===== config.mk =====
export PLATFORM = asap7
export DESIGN_NAME = uart_rx_frame_ctrl
export DESIGN_NICKNAME = d
export VERILOG_FILES = /design/src/rtl/uart_rx_frame_ctrl.sv
export SDC_FILE = /design/constraint.sdc
export NUM_CORES = 1
export LEC_CHECK = 0
export BUFFER_PORTS_ARGS = -buffer_cell BUFx4_ASAP7_75t_R
export CAP_MARGIN = 20
export CORE_MARGIN = 1
export CORE_UTILIZATION = 56
export CORNER = TC
export DETAILED_ROUTE_END_ITERATION = 16
export PLACE_DENSITY = 0.87
export SLEW_MARGIN = 25
export SYNTH_ARGS = -nofsm -noshare
export SYNTH_HDL_FRONTEND = slang
export SYNTH_SLANG_ARGS = --single-unit
export TNS_END_PERCENT = 20

===== constraint.sdc =====
# times in ps, capacitances in fF
create_clock -name clk -period 320 [get_ports clk]
set_clock_uncertainty 20 [all_clocks]
set_input_delay 48 -clock clk [delete_from_list [all_inputs] [get_ports clk]]
set_output_delay 48 -clock clk [all_outputs]
set_load 3 [all_outputs]

===== src/rtl/uart_rx_frame_ctrl.sv =====
// uart_rx_frame_ctrl: turns the UART byte stream into validated SYNC/DEST/LEN/payload frames and releases each payload as a handshaked stream.
// Ports: clk, rst_n (async, active-low); rx_data/rx_valid byte strobe from the receiver;
//        out_data/out_dest/out_valid/out_last/out_ready payload stream to the consumers;
//        frame_ok/frame_err one-cycle pulses, err_code cause of the last error, busy = not hunting.
// Build option: define UART_RX_CHECKSUM_EN to require a trailing XOR checksum byte (CSUM state, error 3).
module uart_rx_frame_ctrl #(
  parameter int CLK_FREQ = 100_000_000,
  parameter int BAUD_RATE = 115200,
  parameter int NUM_DEST = 4,
  parameter int MAX_LEN = 16,
  parameter logic [7:0] SYNC_BYTE = 8'h55,
  parameter int TIMEOUT_BITS = 20,
  localparam int DEST_W = NUM_DEST > 1 ? $clog2(NUM_DEST) : 1
) (
  input  logic              clk,
  input  logic              rst_n,
  input  logic [7:0]        rx_data,
  input  logic              rx_valid,
  output logic [7:0]        out_data,
  output logic [DEST_W-1:0] out_dest,
  output logic              out_valid,
  output logic              out_last,
  input  logic              out_ready,
  output logic              frame_ok,
  output logic              frame_err,
  output logic [2:0]        err_code,
  output logic              busy
);
  localparam int BIT_CYCLES = CLK_FREQ / BAUD_RATE;
  localparam int TO_CYCLES = BIT_CYCLES * TIMEOUT_BITS;
  localparam int GW = $clog2(TO_CYCLES + 1);
  localparam int AW = MAX_LEN > 1 ? $clog2(MAX_LEN) : 1;
  typedef enum logic [2:0] {
    HUNT, DEST, LEN, PAYLOAD,
`ifdef UART_RX_CHECKSUM_EN
    CSUM,
`endif
    DRAIN
  } state_t;
`ifdef UART_RX_CHECKSUM_EN
  localparam state_t PAY_NXT = CSUM;
  logic [7:0] csum;
  logic bad_sum;
  assign bad_sum = rx_data != csum;
`else
  localparam state_t PAY_NXT = DRAIN;
`endif
  state_t state, state_nxt;
  logic [2:0] err_nxt;
  logic [GW-1:0] gap;
  logic [7:0] len, idx;
  logic [DEST_W-1:0] dest;
  logic [7:0] mem [MAX_LEN];
  logic timed, time_out, acc, last, hs, bad_dest, bad_len;
  assign timed = state != HUNT && state != DRAIN;
  // the timeout wins over a byte arriving in the same cycle, which is then discarded
  assign time_out = timed && gap == GW'(TO_CYCLES - 1);
  assign acc = rx_valid && !time_out;
  // idx is the write index while collecting and the read index while draining
  assign last = idx == len - 8'd1;
  assign hs = out_valid && out_ready;
  assign bad_dest = {1'b0, rx_data} >= 9'(NUM_DEST);
  assign bad_len = rx_data == 8'd0 || {1'b0, rx_data} > 9'(MAX_LEN);
  assign out_dest = dest;
  always_ff @(posedge clk or negedge rst_n)
    if (!rst_n) state <= HUNT;
    else state <= state_nxt;
  always_comb begin
    state_nxt = state;
    err_nxt = 3'd0;
    if (time_out) begin
      state_nxt = HUNT;
      err_nxt = 3'd4;
    end else if (rx_valid)
      case (state)
        HUNT: state_nxt = rx_data == SYNC_BYTE ? DEST : HUNT;
        DEST: begin
          state_nxt = bad_dest ? HUNT : LEN;
          err_nxt = bad_dest ? 3'd1 : 3'd0;
        end
        LEN: begin
          state_nxt = bad_len ? HUNT : PAYLOAD;
          err_nxt = bad_len ? 3'd2 : 3'd0;
        end
        PAYLOAD: state_nxt = last ? PAY_NXT : PAYLOAD;
`ifdef UART_RX_CHECKSUM_EN
        CSUM: begin
          state_nxt = bad_sum ? HUNT : DRAIN;
          err_nxt = bad_sum ? 3'd3 : 3'd0;
        end
`endif
        // the receiver cannot be stalled, so a byte during DRAIN is lost
        DRAIN: err_nxt = 3'd5;
        default: ;
      endcase
    if (hs && last) state_nxt = HUNT;
  end
  always_comb begin
    out_valid = state == DRAIN;
    out_last = out_valid && last;
    out_data = out_valid ? mem[idx[AW-1:0]] : 8'd0;
    busy = state != HUNT;
  end
  always_ff @(posedge clk or negedge rst_n)
    if (!rst_n) begin
      gap <= '0;
      len <= '0;
      idx <= '0;
      dest <= '0;
      frame_ok <= 1'b0;
      frame_err <= 1'b0;
      err_code <= 3'd0;
`ifdef UART_RX_CHECKSUM_EN
      csum <= 8'd0;
`endif
    end else begin
      gap <= timed && !rx_valid && !time_out ? gap + GW'(1) : '0;
      frame_ok <= hs && last;
      frame_err <= err_nxt != 3'd0;
      if (err_nxt != 3'd0) err_code <= err_nxt;
      if (acc && state == DEST && !bad_dest) dest <= rx_data[DEST_W-1:0];
      if (acc && state == LEN && !bad_len) begin
        len <= rx_data;
        idx <= 8'd0;
      end
      if ((acc && state == PAYLOAD) || hs) idx <= last ? 8'd0 : idx + 8'd1;
`ifdef UART_RX_CHECKSUM_EN
      if (acc && state == DEST) csum <= rx_data;
      if (acc && (state == LEN || state == PAYLOAD)) csum <= csum ^ rx_data;
`endif
    end
  always_ff @(posedge clk)
    if (acc && state == PAYLOAD) mem[idx[AW-1:0]] <= rx_data;
endmodule


==> results of run 1 <==
==> registers in the layout (all words and copies together), names as in the netlist <==
name / count
mem: 128
gap: 15
idx: 8
len: 8
err_code: 3
state: 3
out_dest: 2
frame_err: 1
frame_ok: 1
==> layout make-up <==
cell class / count / area, um2 / area share (%)
multi-input combinational: 647 / 66.4 / 42.5
sequential: 169 / 52.9 / 33.9
timing repair buffer: 174 / 20.2 / 13.0
clock buffer: 20 / 4.36 / 2.79
inverter: 92 / 4.11 / 2.63
tap: 110 / 3.21 / 2.05
clock inverter: 12 / 3.18 / 2.04
tie: 41 / 1.79 / 1.15
==> cell families (layout without fill, tap and decap cells) <==
logic type / count (synthesis) / after routing / share of synthesized area, %
xor+xnor: 12 / 12 / 1.51
other cells: 1 / 41 / 0.0342
flops: 169 / 169 / 41.4
compound gates: 254 / 256 / 21.0
buf+inv: 179 / 298 / 9.04
simple gates: 379 / 379 / 27.0
==> path summary, 6_finish.rpt <==
kind                       cells past startpoint  slack (ps)           to
setup / recovery                               9        -124  out_data[3]
hold / removal                                 5           4   mem[10][1]
setup reg to reg                               8         -29   mem[14][7]
hold reg to reg                                1          37  err_code[2]
max in group asynchronous                      3         220      gap[14]
min in group asynchronous                      3          10       len[0]
==> Yosys cell counts, types with 3 or more instances <==
cell / n
DFFHQNx1: 128
AND3x1: 38
BUFx6f: 7
DFFASRHQNx1: 41
OR2x2: 10
OA211x2: 68
AO21x1: 77
OR3x1: 44
INVx1: 91
AND5x2: 3
OA21x2: 82
BUFx3: 23
AO211x2: 3
AND2x2: 11
NOR2x1: 81
XNOR2x2: 6
OR4x1: 10
NAND2x1: 157
AND4x1: 13
BUFx2: 50
AOI21x1: 5
OAI21x1: 11
BUFx4f: 7
XOR2x2: 6
AND5x1: 3
==> worst max-delay path: cells and delay by family, from the launching register on <==
kind | cells | cell delay, ps
buffers and inverters | 4 | 92
and+or+nand+nor | 3 | 60
AOI/OAI and AO/OA | 2 | 64
DFF | 1 | 65
==> per-stage QoR <==
stage | cell area [um2] | util [%] | std cells
6_report | 156 | 69.8 | 1265
5_1_grt | 156 | 69.8 | 1265
4_1_cts | 150 | 66.9 | 1235
3_5_place_dp | 140 | 62.4 | 1186
3_3_place_gp | 140 | 62.4 | 1186
2_1_floorplan | 132 | - | 1034
==> where the power goes <==
group	total (mW)	switching (mW)	internal [mW]
clock	0.609	0.292	0.317
sequential	0.927	0.118	0.809
combinational	1.20	0.520	0.678
total	2.73	0.930	1.80
==> what timing repair did <==
item                                   CTS  global route
setup buffers                            8            24
hold buffers                             4             0
pin swaps                               16            31
setup endpoints to repair               98           152
endpoints found under the hold margin   46             0
gates resized for setup                 15            77
cloned                                   5             8
==> metal layers <==
metal | wire length [um] | vias to the layer above | GRT usage, %
M1 | - | 3568 | -
M2 | 916 | 5168 | 24.9
M3 | 1470 | 742 | 22.8
M4 | 373 | 107 | 1.99
M5 | 105 | 4 | 2.62
M6 | 4 | 2 | 0
M7 | 0 | - | 0
==> metrics.md, run 1 <==
| Metric | Value |
|---|---|
| Top cells by area, synth | `DFFHQNx1 (29%), DFFASRHQNx1 (12%), NAND2x1 (11%)` |
| Gr ovfl total | `0` |
| Fmax | `approximately 2.3 GHz` |
| Total power | `between 2 and 3 mW` |
| Unrepaired setup endpoints after global routing | `yes` |
| Final setup fails | `approximately 150` |
| Startpoint types | `flip-flop` |
| Clk buf depth | `2` |
| Critical Path, Cell by Cell | `BUFx10 > BUFx12f > BUFx12f > NAND2x1 > OA211x2 > OR3x1 > AND3x1 > OA21x2 > BUFx6f` |
| Placeable Area | `224 um2` |
| Worst Hold Launch | `rx_data[1]` |
| Worst-Margin Slew | `189 ps` |
| Synth async-reset ratio | `24.3%` |
| WL/cell | `2.27 um` |
| Fin Hold WS | `3.79 ps` |
| Max-cap violation count | `0` |
| Status | `finished, violations left` |
| Synth warn | `1` |
| IO Port Bufs | `29` |
| Core Rows | `55` |
| Peak supply drop | `0.00722 V` |
| Syn Std Cell Area | `128 um2` |
| CP max stage cell | `DFFASRHQNx1` |
| CP max stage delay | `about 65 ps` |
| Most frequent cells in the layout | `NAND2x1 (141), DFFHQNx1 (128), INVx1 (87), OA21x2 (82), BUFx3 (82)` |
| Top cell type's share of synthesized area | `about 29%` |
| Commonest non-fill, non-tap cell in the layout | `NAND2x1` |
| Vias in the first global route | `8,362` |
| Global-route wire length before repair | `4.15 mm` |
| CTS tree | `done` |
| I/O Pins | `30` |
| Yosys top cell by area | `DFFHQNx1` |
| Pleak | `147 nW` |
| Die W | `roughly 17 um` |
| Post-DR vias/cell | `7.58` |
| Post-route ant nets | `0` |
| Detailed placement HPWL | `between 1.5 and 2 mm` |
| CP startpoint | `idx[1]` |
| Final worst slack | `-124 ps` |
| Avg Inst Size Synth | `about 0.13 um2` |
| Clock sink total | `169` |
| Final wirelength | `2.87 mm` |
| Die Area | `~290 um2` |
| CTS buffer count | `17` |
| Worst endpoint data arrival time | `roughly 380 ps` |
| Final worst-path cycle share | `139%` |
| Area Overhead vs Synth | `22.1%` |
| Clock Latency Late Sink | `between 80 and 90 ps` |
| Reg clk slew, reported paths | `19 ps` |
| Critical path data required time | `about 250 ps` |
| R2r startpoint | `state[1]` |
| Initial DRT Pass Iterations | `4` |
| Pwr dens | `between 15,000 and 20,000 mW/mm2` |
| Placer Congestion | `0.609` |
| Crit-path most repeated cell | `BUFx12f` |
| Failing checks | `setup timing` |
| Max-slew headroom | `between 40% and 50%` |
| Register area share after synthesis | `between 40 and 50%` |
| Setup_tns | `-2850 ps` |
| Number of distinct library cells after synthesis | `38` |
| Initial Util | `57.1%` |
| Nets | `roughly 1,200` |
| Layout filler cell count | `872` |
| Root Driver | `BUFx4` |
| Post-layout min period | `around 440 ps` |
| Total GRT Usage | `between 10 and 15%` |
| Worst Setup End Kind | `output port` |
| Main synth FF type | `DFFHQNx1` |
| DR vias | `9,591` |
| Worst-path maximum fanout | `7` |
| Pin count of the biggest net entering global routing | `42` |
| Share of layout cells above drive strength 1 | `38.4%` |
| WS Path Type | `flip-flop to output port` |
| Syn Inst Count | `994` |
| Flops & latches, synth | `169` |
| DRC viols | `0` |
| HP Class | `input pin to flip-flop` |
| Die height | `17.1 um` |
| 1st-iter DRT viols | `227` |
| N_diodes | `0` |
| CTS H-Tree Depth | `4` |
| Hold Violations, Final | `0` |
| Final Max Slew Viols | `0` |
| Pre-CTS setup slack | `-24.3 ps` |
Power figures use the tool's default switching activity.
==> run 2: changes to the inputs <==
--- a/config.mk
+++ b/config.mk
@@ -11,6 +11,7 @@
 export CORE_UTILIZATION = 56
 export CORNER = TC
 export DETAILED_ROUTE_END_ITERATION = 16
+export MAX_ROUTING_LAYER = M5
 export PLACE_DENSITY = 0.87
 export SLEW_MARGIN = 25
 export SYNTH_ARGS = -nofsm -noshare
==> constraint.sdc (replaced) <==
# times in ps, capacitances in fF
create_clock -name clk -period 390 [get_ports clk]
set_clock_uncertainty 20 [all_clocks]
set_input_delay 58.5 -clock clk [delete_from_list [all_inputs] [get_ports clk]]
set_output_delay 58.5 -clock clk [all_outputs]
set_load 3 [all_outputs]
==> run 2 against run 1 <==
Hold slack better by 3.4 ps. Non-clock buffer count fell by 93. Clock power decreased by 28%. Worst setup slack improved by 73 ps. The run still ends with setup timing unresolved. Sequential power decreased by 18%. Register-to-register slack gained 49 ps.
==> metrics.md, run 2 (synthesized netlist as in run 1, its figures left out) <==
| Metric | Value |
|---|---|
| 1st-iter DRT viols | `246 (was 227)` |
| Worst endpoint data arrival time | `362 ps (was 376 ps)` |
| Root Driver | `BUFx4 (unchanged)` |
| CTS tree | `done (unchanged)` |
| Max-slew headroom | `40.9% (was 40.8%)` |
| Most frequent cells in the layout | `NAND2x1 (157), DFFHQNx1 (128), INVx1 (90), OA21x2 (82), NOR2x1 (81) (was NAND2x1 (141), DFFHQNx1 (128), INVx1 (87), OA21x2 (82), BUFx3 (82))` |
| Worst-path maximum fanout | `10 (was 7)` |
| Seq pwr share | `36.9% (was 33.9%)` |
| Post-route ant nets | `0 (unchanged)` |
| Peak supply drop | `0.00603 V (was 0.00722 V)` |
| Status | `finished, violations left (unchanged)` |
| Int Pwr | `1.35 mW (was 1.80 mW)` |
| Critical path data required time | `312 ps (was 252 ps)` |
| Final wirelength | `2.53 mm (was 2.87 mm)` |
| Clock Latency Late Sink | `87 ps (about the same)` |
| Worst-Margin Slew | `189 ps (about the same)` |
| Post-DR vias/cell | `7.43 (was 7.58)` |
| Nets | `1,059 (was 1,154)` |
| Commonest non-fill, non-tap cell in the layout | `NAND2x1 (unchanged)` |
| Core Rows | `55 (unchanged)` |
| WS Path Type | `flip-flop to output port (unchanged)` |
| Worst Setup End Kind | `output port (unchanged)` |
| Startpoint types | `flip-flop (unchanged)` |
| Clk pwr share | `21.4% (was 22.3%)` |
| HP Class | `input pin to flip-flop (unchanged)` |
| N_diodes | `0 (unchanged)` |
| Final Max Slew Viols | `0 (unchanged)` |
| Combinational Power Share | `41.7% (was 43.8%)` |
| WL/cell | `2.16 um (was 2.27 um)` |
| Pleak | `119 nW (was 147 nW)` |
| Pin count of the biggest net entering global routing | `42 (unchanged)` |
| Total GRT Usage | `13.6% (was 10.8%)` |
| Clk buf depth | `2 (unchanged)` |
| Area Overhead vs Synth | `10.4% (was 22.1%)` |
| Unrepaired setup endpoints after global routing | `yes (unchanged)` |
| Final worst-path cycle share | `113%` |
| Clock sink total | `169 (unchanged)` |
| Initial DRT Pass Iterations | `4 (unchanged)` |
| Max reg flops | `128 (unchanged)` |
| Die Area | `293 um2 (unchanged)` |
| Switching share of power | `34.2% (was 34.0%)` |
| Setup_tns | `-423 ps (was -2850 ps)` |
| Total net switching power | `703 uW (was 930 uW)` |
| Max-cap violation count | `0 (unchanged)` |
| IO Port Bufs | `29 (unchanged)` |
| Final worst slack | `-50.9 ps (was -124 ps)` |
| Reg clk slew, reported paths | `16 ps (was 19 ps)` |
| Multi-input gate area | `63.5 um2 (was 66.4 um2)` |
| Cell Area, Placed | `132 um2 (was 140 um2)` |
| I/O Pins | `30 (unchanged)` |
| Pwr dens | `14,500 mW/mm2 (was 17,500 mW/mm2)` |
| DRC viols | `0 (unchanged)` |
| Layout filler cell count | `1,069 (was 872)` |
| Vias in the first global route | `7,956 (was 8,362)` |
| Total power | `2.05 mW (was 2.73 mW)` |
| Placeable Area | `224 um2 (unchanged)` |
| Failing checks | `setup timing (unchanged)` |
| Gr ovfl total | `0 (unchanged)` |
| Share of layout cells above drive strength 1 | `29.6% (was 38.4%)` |
| Fmax | `2.27 GHz` |
| Placer Congestion | `0.629 (was 0.609)` |
| Final setup fails | `9 (was 145)` |
| Post-layout min period | `441 ps` |
| Hold Violations, Final | `0 (unchanged)` |
| Final Cell Area | `141 um2 (was 156 um2)` |
| Register area | `52.9 um2 (unchanged)` |
| Die W | `17.1 um (unchanged)` |
| CTS buffer count | `17 (unchanged)` |
| Die height | `17.1 um (unchanged)` |
| CTS H-Tree Depth | `4 (unchanged)` |
| Detailed placement HPWL | `1.55 mm (was 1.64 mm)` |
| DR vias | `8,698 (was 9,591)` |
| Initial Util | `57.1% (unchanged)` |
| Global-route wire length before repair | `4.01 mm (was 4.15 mm)` |
run 2: cell types whose count changed in the layout (fill, tap and decap cells not counted), moves of 5 or more:
cell,before,now
BUFx3,82,28
BUFx6f,48,15
NAND2x1,141,157
NAND2x2,16,0
NOR2x1,68,81
NOR2x2,13,0
BUFx12f,10,5
BUFx4,20,25
run 2: routing by layer:
layer | wire length [um] | GRT usage (%)
M6 | 0 | -
M4 | 244 | 1.92
M5 | 63 | 2.44
M2 | 916 | 24.4
M7 | 0 | -
M3 | 1300 | 22.1
run 2: per-stage QoR:
| stage | hold WS [ps] | util [%] | cells | worst slack (ps) |
|---|---|---|---|---|
| after floorplan | 17.3 | - | 1034 | 42.0 |
| after global routing | 1.40 | 63.1 | 1170 | -60.1 |
| final | 7.18 | 63.1 | 1170 | -50.9 |
| after detailed placement | 38.0 | 58.8 | 1120 | 25.9 |
| after global placement | 36.9 | 58.8 | 1120 | 25.1 |
| after CTS | 1.05 | 63.0 | 1169 | -47.9 |
run 2: worst max-delay path, cell delays in order (launching register included):
cell and delay (ps):
DFFASRHQNx1 68, BUFx6f 32, BUFx6f 28, NAND2x1 10
OA211x2 35, OR3x1 30, AND3x1 18, OA21x2 24
BUFx4 28
run 2: final timing paths:
kind / from / end / slack [ps] / cells after the start
max: idx[1] / out_data[2] / -51 / 8
min: rx_valid / err_code[2] / 7 / 4
max reg2reg: gap[2] / gap[14] / 20 / 6
min reg2reg: err_code[0] / err_code[0] / 37 / 1
max in group asynchronous: rst_n / gap[13] / 280 / 3
min in group asynchronous: rst_n / frame_err / 22 / 3
run 2: area by class of cell:
class	count	area share, %
timing repair buffer	81	6.65
multi-input combinational	645	45.0
clock inverter	11	1.70
sequential	169	37.5
tap	110	2.27
inverter	92	2.88
tie	41	1.27
clock buffer	21	2.75
run 2: timing repair:
| item | in CTS | in global routing |
|---|---|---|
| cloned | 9 | 0 |
| resized for setup | 41 | 2 |
| hold buffers | 5 | 1 |
| hold endpoints to repair | 45 | 1 |
| pin swaps | 11 | 3 |
| setup buffers | 3 | 0 |
| setup endpoints to repair | 9 | 9 |
run 2: power by group through the flow:
| stage | clock, mW | sequential [mW] | combinational [mW] |
|---|---|---|---|
| after floorplan | 0 | 0.763 | 0.690 |
| after global placement | 0 | 0.773 | 0.753 |
| after detailed placement | 0 | 0.773 | 0.762 |
| after CTS | 0.440 | 0.758 | 0.846 |
| after global routing | 0.455 | 0.764 | 0.887 |
| final | 0.439 | 0.758 | 0.856 |
==> run 3: changes to the inputs <==
--- a/config.mk
+++ b/config.mk
@@ -7,6 +7,7 @@
 export LEC_CHECK = 0
 export BUFFER_PORTS_ARGS = -buffer_cell BUFx4_ASAP7_75t_R
 export CAP_MARGIN = 20
+export CORE_ASPECT_RATIO = 1.2
 export CORE_MARGIN = 1
 export CORE_UTILIZATION = 56
 export CORNER = TC
==> run 3 against run 2 <==
The flow still finishes with violations (setup timing). Register-to-register slack about the same. Final cell count increased by 0.68%. Via count decreased by 0.45%. Largest cell class unchanged.
==> metrics.md, run 3 (synthesized netlist as in run 1, its figures left out) <==
| Metric | Value |
|---|---|
| Status | `finished, violations left (unchanged)` |
| Failing checks | `setup timing (unchanged)` |
| Final wirelength | `2.44 mm (was 2.53 mm)` |
| Initial Util | `57.5% (was 57.1%)` |
| Root Driver | `BUFx4 (unchanged)` |
| Max-cap violation count | `0 (unchanged)` |
| DR vias | `8,659 (was 8,698)` |
| Startpoint types | `flip-flop (unchanged)` |
| Placeable Area | `222 um2 (was 224 um2)` |
| Final worst slack | `-50.2 ps (was -50.9 ps)` |
| Worst endpoint data arrival time | `362 ps (about the same)` |
| Final worst-path cycle share | `113% (about the same)` |
| N_diodes | `0 (unchanged)` |
| Reg clk slew, reported paths | `19 ps (was 16 ps)` |
| 1st-iter DRT viols | `175 (was 246)` |
| Initial DRT Pass Iterations | `6 (was 4)` |
| Hold Violations, Final | `0 (unchanged)` |
| Clock Latency Late Sink | `87 ps (about the same)` |
| R2r startpoint | `gap[2] (unchanged)` |
| HP Class | `input pin to flip-flop (unchanged)` |
| Detailed placement HPWL | `1.49 mm (was 1.55 mm)` |
| Worst-Margin Slew | `179 ps (was 189 ps)` |
| Most frequent cells in the layout | `NAND2x1 (157), DFFHQNx1 (128), INVx1 (89), OA21x2 (82), NOR2x1 (81) (was NAND2x1 (157), DFFHQNx1 (128), INVx1 (90), OA21x2 (82), NOR2x1 (81))` |
| Post-route ant nets | `0 (unchanged)` |
| WS Path Type | `flip-flop to output port (unchanged)` |
| CP max stage cell | `DFFASRHQNx1 (unchanged)` |
| Post-DR vias/cell | `7.35 (was 7.43)` |
| Pleak | `120 nW (was 119 nW)` |
| Layout filler cell count | `1,039 (was 1,069)` |
| WL/cell | `2.07 um (was 2.16 um)` |
| Peak supply drop | `0.00432 V (was 0.00603 V)` |
| CP startpoint | `idx[1] (unchanged)` |
| Commonest non-fill, non-tap cell in the layout | `NAND2x1 (unchanged)` |
| Gr ovfl total | `0 (unchanged)` |
| Fmax | `2.27 GHz (about the same)` |
| Area Overhead vs Synth | `10.7% (was 10.4%)` |
| I/O Pins | `30 (unchanged)` |
| Worst Setup End Kind | `output port (unchanged)` |
| Non-filler cells, final | `1,178 (was 1,170)` |
| Global-route wire length before repair | `3.89 mm (was 4.01 mm)` |
| CP max stage delay | `61 ps (was 68 ps)` |
| Post-layout min period | `440 ps (was 441 ps)` |
| IO Port Bufs | `29 (unchanged)` |
| Nets | `1,057 (was 1,059)` |
| Clock sink total | `169 (unchanged)` |
| Vias in the first global route | `7,982 (was 7,956)` |
| Unrepaired setup endpoints after global routing | `yes (unchanged)` |
| Die W | `15.8 um (was 17.1 um)` |
| Worst Hold Launch | `rx_data[4] (was rx_valid)` |
| Inst Count DP | `1,124 (was 1,120)` |
| Worst-path maximum fanout | `25 (was 10)` |
| Clk buf depth | `2 (unchanged)` |
| Max-slew headroom | `44.0% (was 40.9%)` |
| CTS H-Tree Depth | `4 (unchanged)` |
| CTS buffer count | `17 (unchanged)` |
| Die height | `18.5 um (was 17.1 um)` |
| Pwr dens | `14,600 mW/mm2 (was 14,500 mW/mm2)` |
| Pin count of the biggest net entering global routing | `42 (unchanged)` |
| Placer Congestion | `0.605 (was 0.629)` |
| Die Area | `293 um2 (about the same)` |
| Share of layout cells above drive strength 1 | `29.6% (about the same)` |
| Max reg flops | `128 (unchanged)` |
| Critical Path, Cell by Cell | `BUFx6f > BUFx6f > BUFx16f > OA211x2 > OR3x1 > AND3x1 > OA21x2 > BUFx4 (was BUFx6f > BUFx6f > NAND2x1 > OA211x2 > OR3x1 > AND3x1 > OA21x2 > BUFx4)` |
| Setup_tns | `-416 ps (was -423 ps)` |
| Final Max Slew Viols | `0 (unchanged)` |
| DRC viols | `0 (unchanged)` |
| Crit-path most repeated cell | `BUFx6f (unchanged)` |
| Core Rows | `60 (was 55)` |
| CTS tree | `done (unchanged)` |
| Final setup fails | `9 (unchanged)` |
| Total GRT Usage | `13.5% (was 13.6%)` |
| Critical path data required time | `312 ps (about the same)` |
run 3: cell count changes in the layout (fill, tap and decap cells not counted), sizes merged:
cell / before / now
CKINVDC: 6 / 5
BUF: 102 / 100
INV: 97 / 98
run 3: area by class of cell:
class / instances / area (um2) / share of cell area, %
Clock inverter: 11 / 2.22 / 1.57
Inverter: 92 / 4.08 / 2.89
Timing Repair Buffer: 79 / 9.30 / 6.58
Tap cell: 120 / 3.50 / 2.47
Multi-Input combinational cell: 645 / 63.5 / 44.9
Clock buffer: 21 / 4.16 / 2.94
Sequential cell: 169 / 52.9 / 37.4
Tie cell: 41 / 1.79 / 1.27
run 3: final timing paths:
check,slack (ps),cells after the start,end
worst max-delay path,-50,8,out_data[3]
worst min-delay path,4,2,mem[7][4]
worst max register to register,20,6,gap[14]
worst min register to register,37,1,err_code[2]
max in group asynchronous,284,3,idx[1]
min in group asynchronous,18,3,gap[9]
run 3: through the flow:
step / utilization [%] / setup WS (ps) / instance area (um2) / total power, mW / hold slack, ps
after global placement: 59.2 / 19.7 / 131 / 1.52 / 37.3
after global routing: 63.7 / -60.4 / 141 / 2.12 / 0.452
after CTS: 63.5 / -48.5 / 141 / 2.05 / 1.14
final: 63.7 / -50.2 / 141 / 2.06 / 4.32
after detailed placement: 59.2 / 16.6 / 131 / 1.53 / 38.1
after floorplan: - / 42.0 / 130 / 1.45 / 17.3
run 3: critical path, delay by kind of cell, from the launching register on:
kind | cells | cell delay [ps]
buffers and inverters | 4 | 102
flip-flops | 1 | 61
AO/OA/AOI/OAI | 2 | 57
AND/OR/NAND/NOR | 2 | 51
run 3: repair_timing:
item	4_1_cts	5_1_grt
setup buffers	6	0
hold buffers	9	1
setup endpoints to repair	9	9
gates resized for setup	23	5
pin swaps	1	0
hold endpoints to repair	52	4
gates cloned	5	1
run 3: where the power goes:
group | internal, mW | switching [mW] | leakage [nW]
Clock | 0.239 | 0.218 | 7.72
Sequential | 0.664 | 0.0924 | 34.9
Combinational | 0.468 | 0.381 | 77.1
run 3: metal layers:
metal | vias to the layer above | GRT usage, % | wire length [um]
M4 | 39 | 2.68 | 273
M6 | 0 | - | 0
M2 | 4700 | 23.0 | 863
M3 | 552 | 22.2 | 1270
M5 | 0 | 2.15 | 36
M7 | - | - | 0
M1 | 3368 | - | -
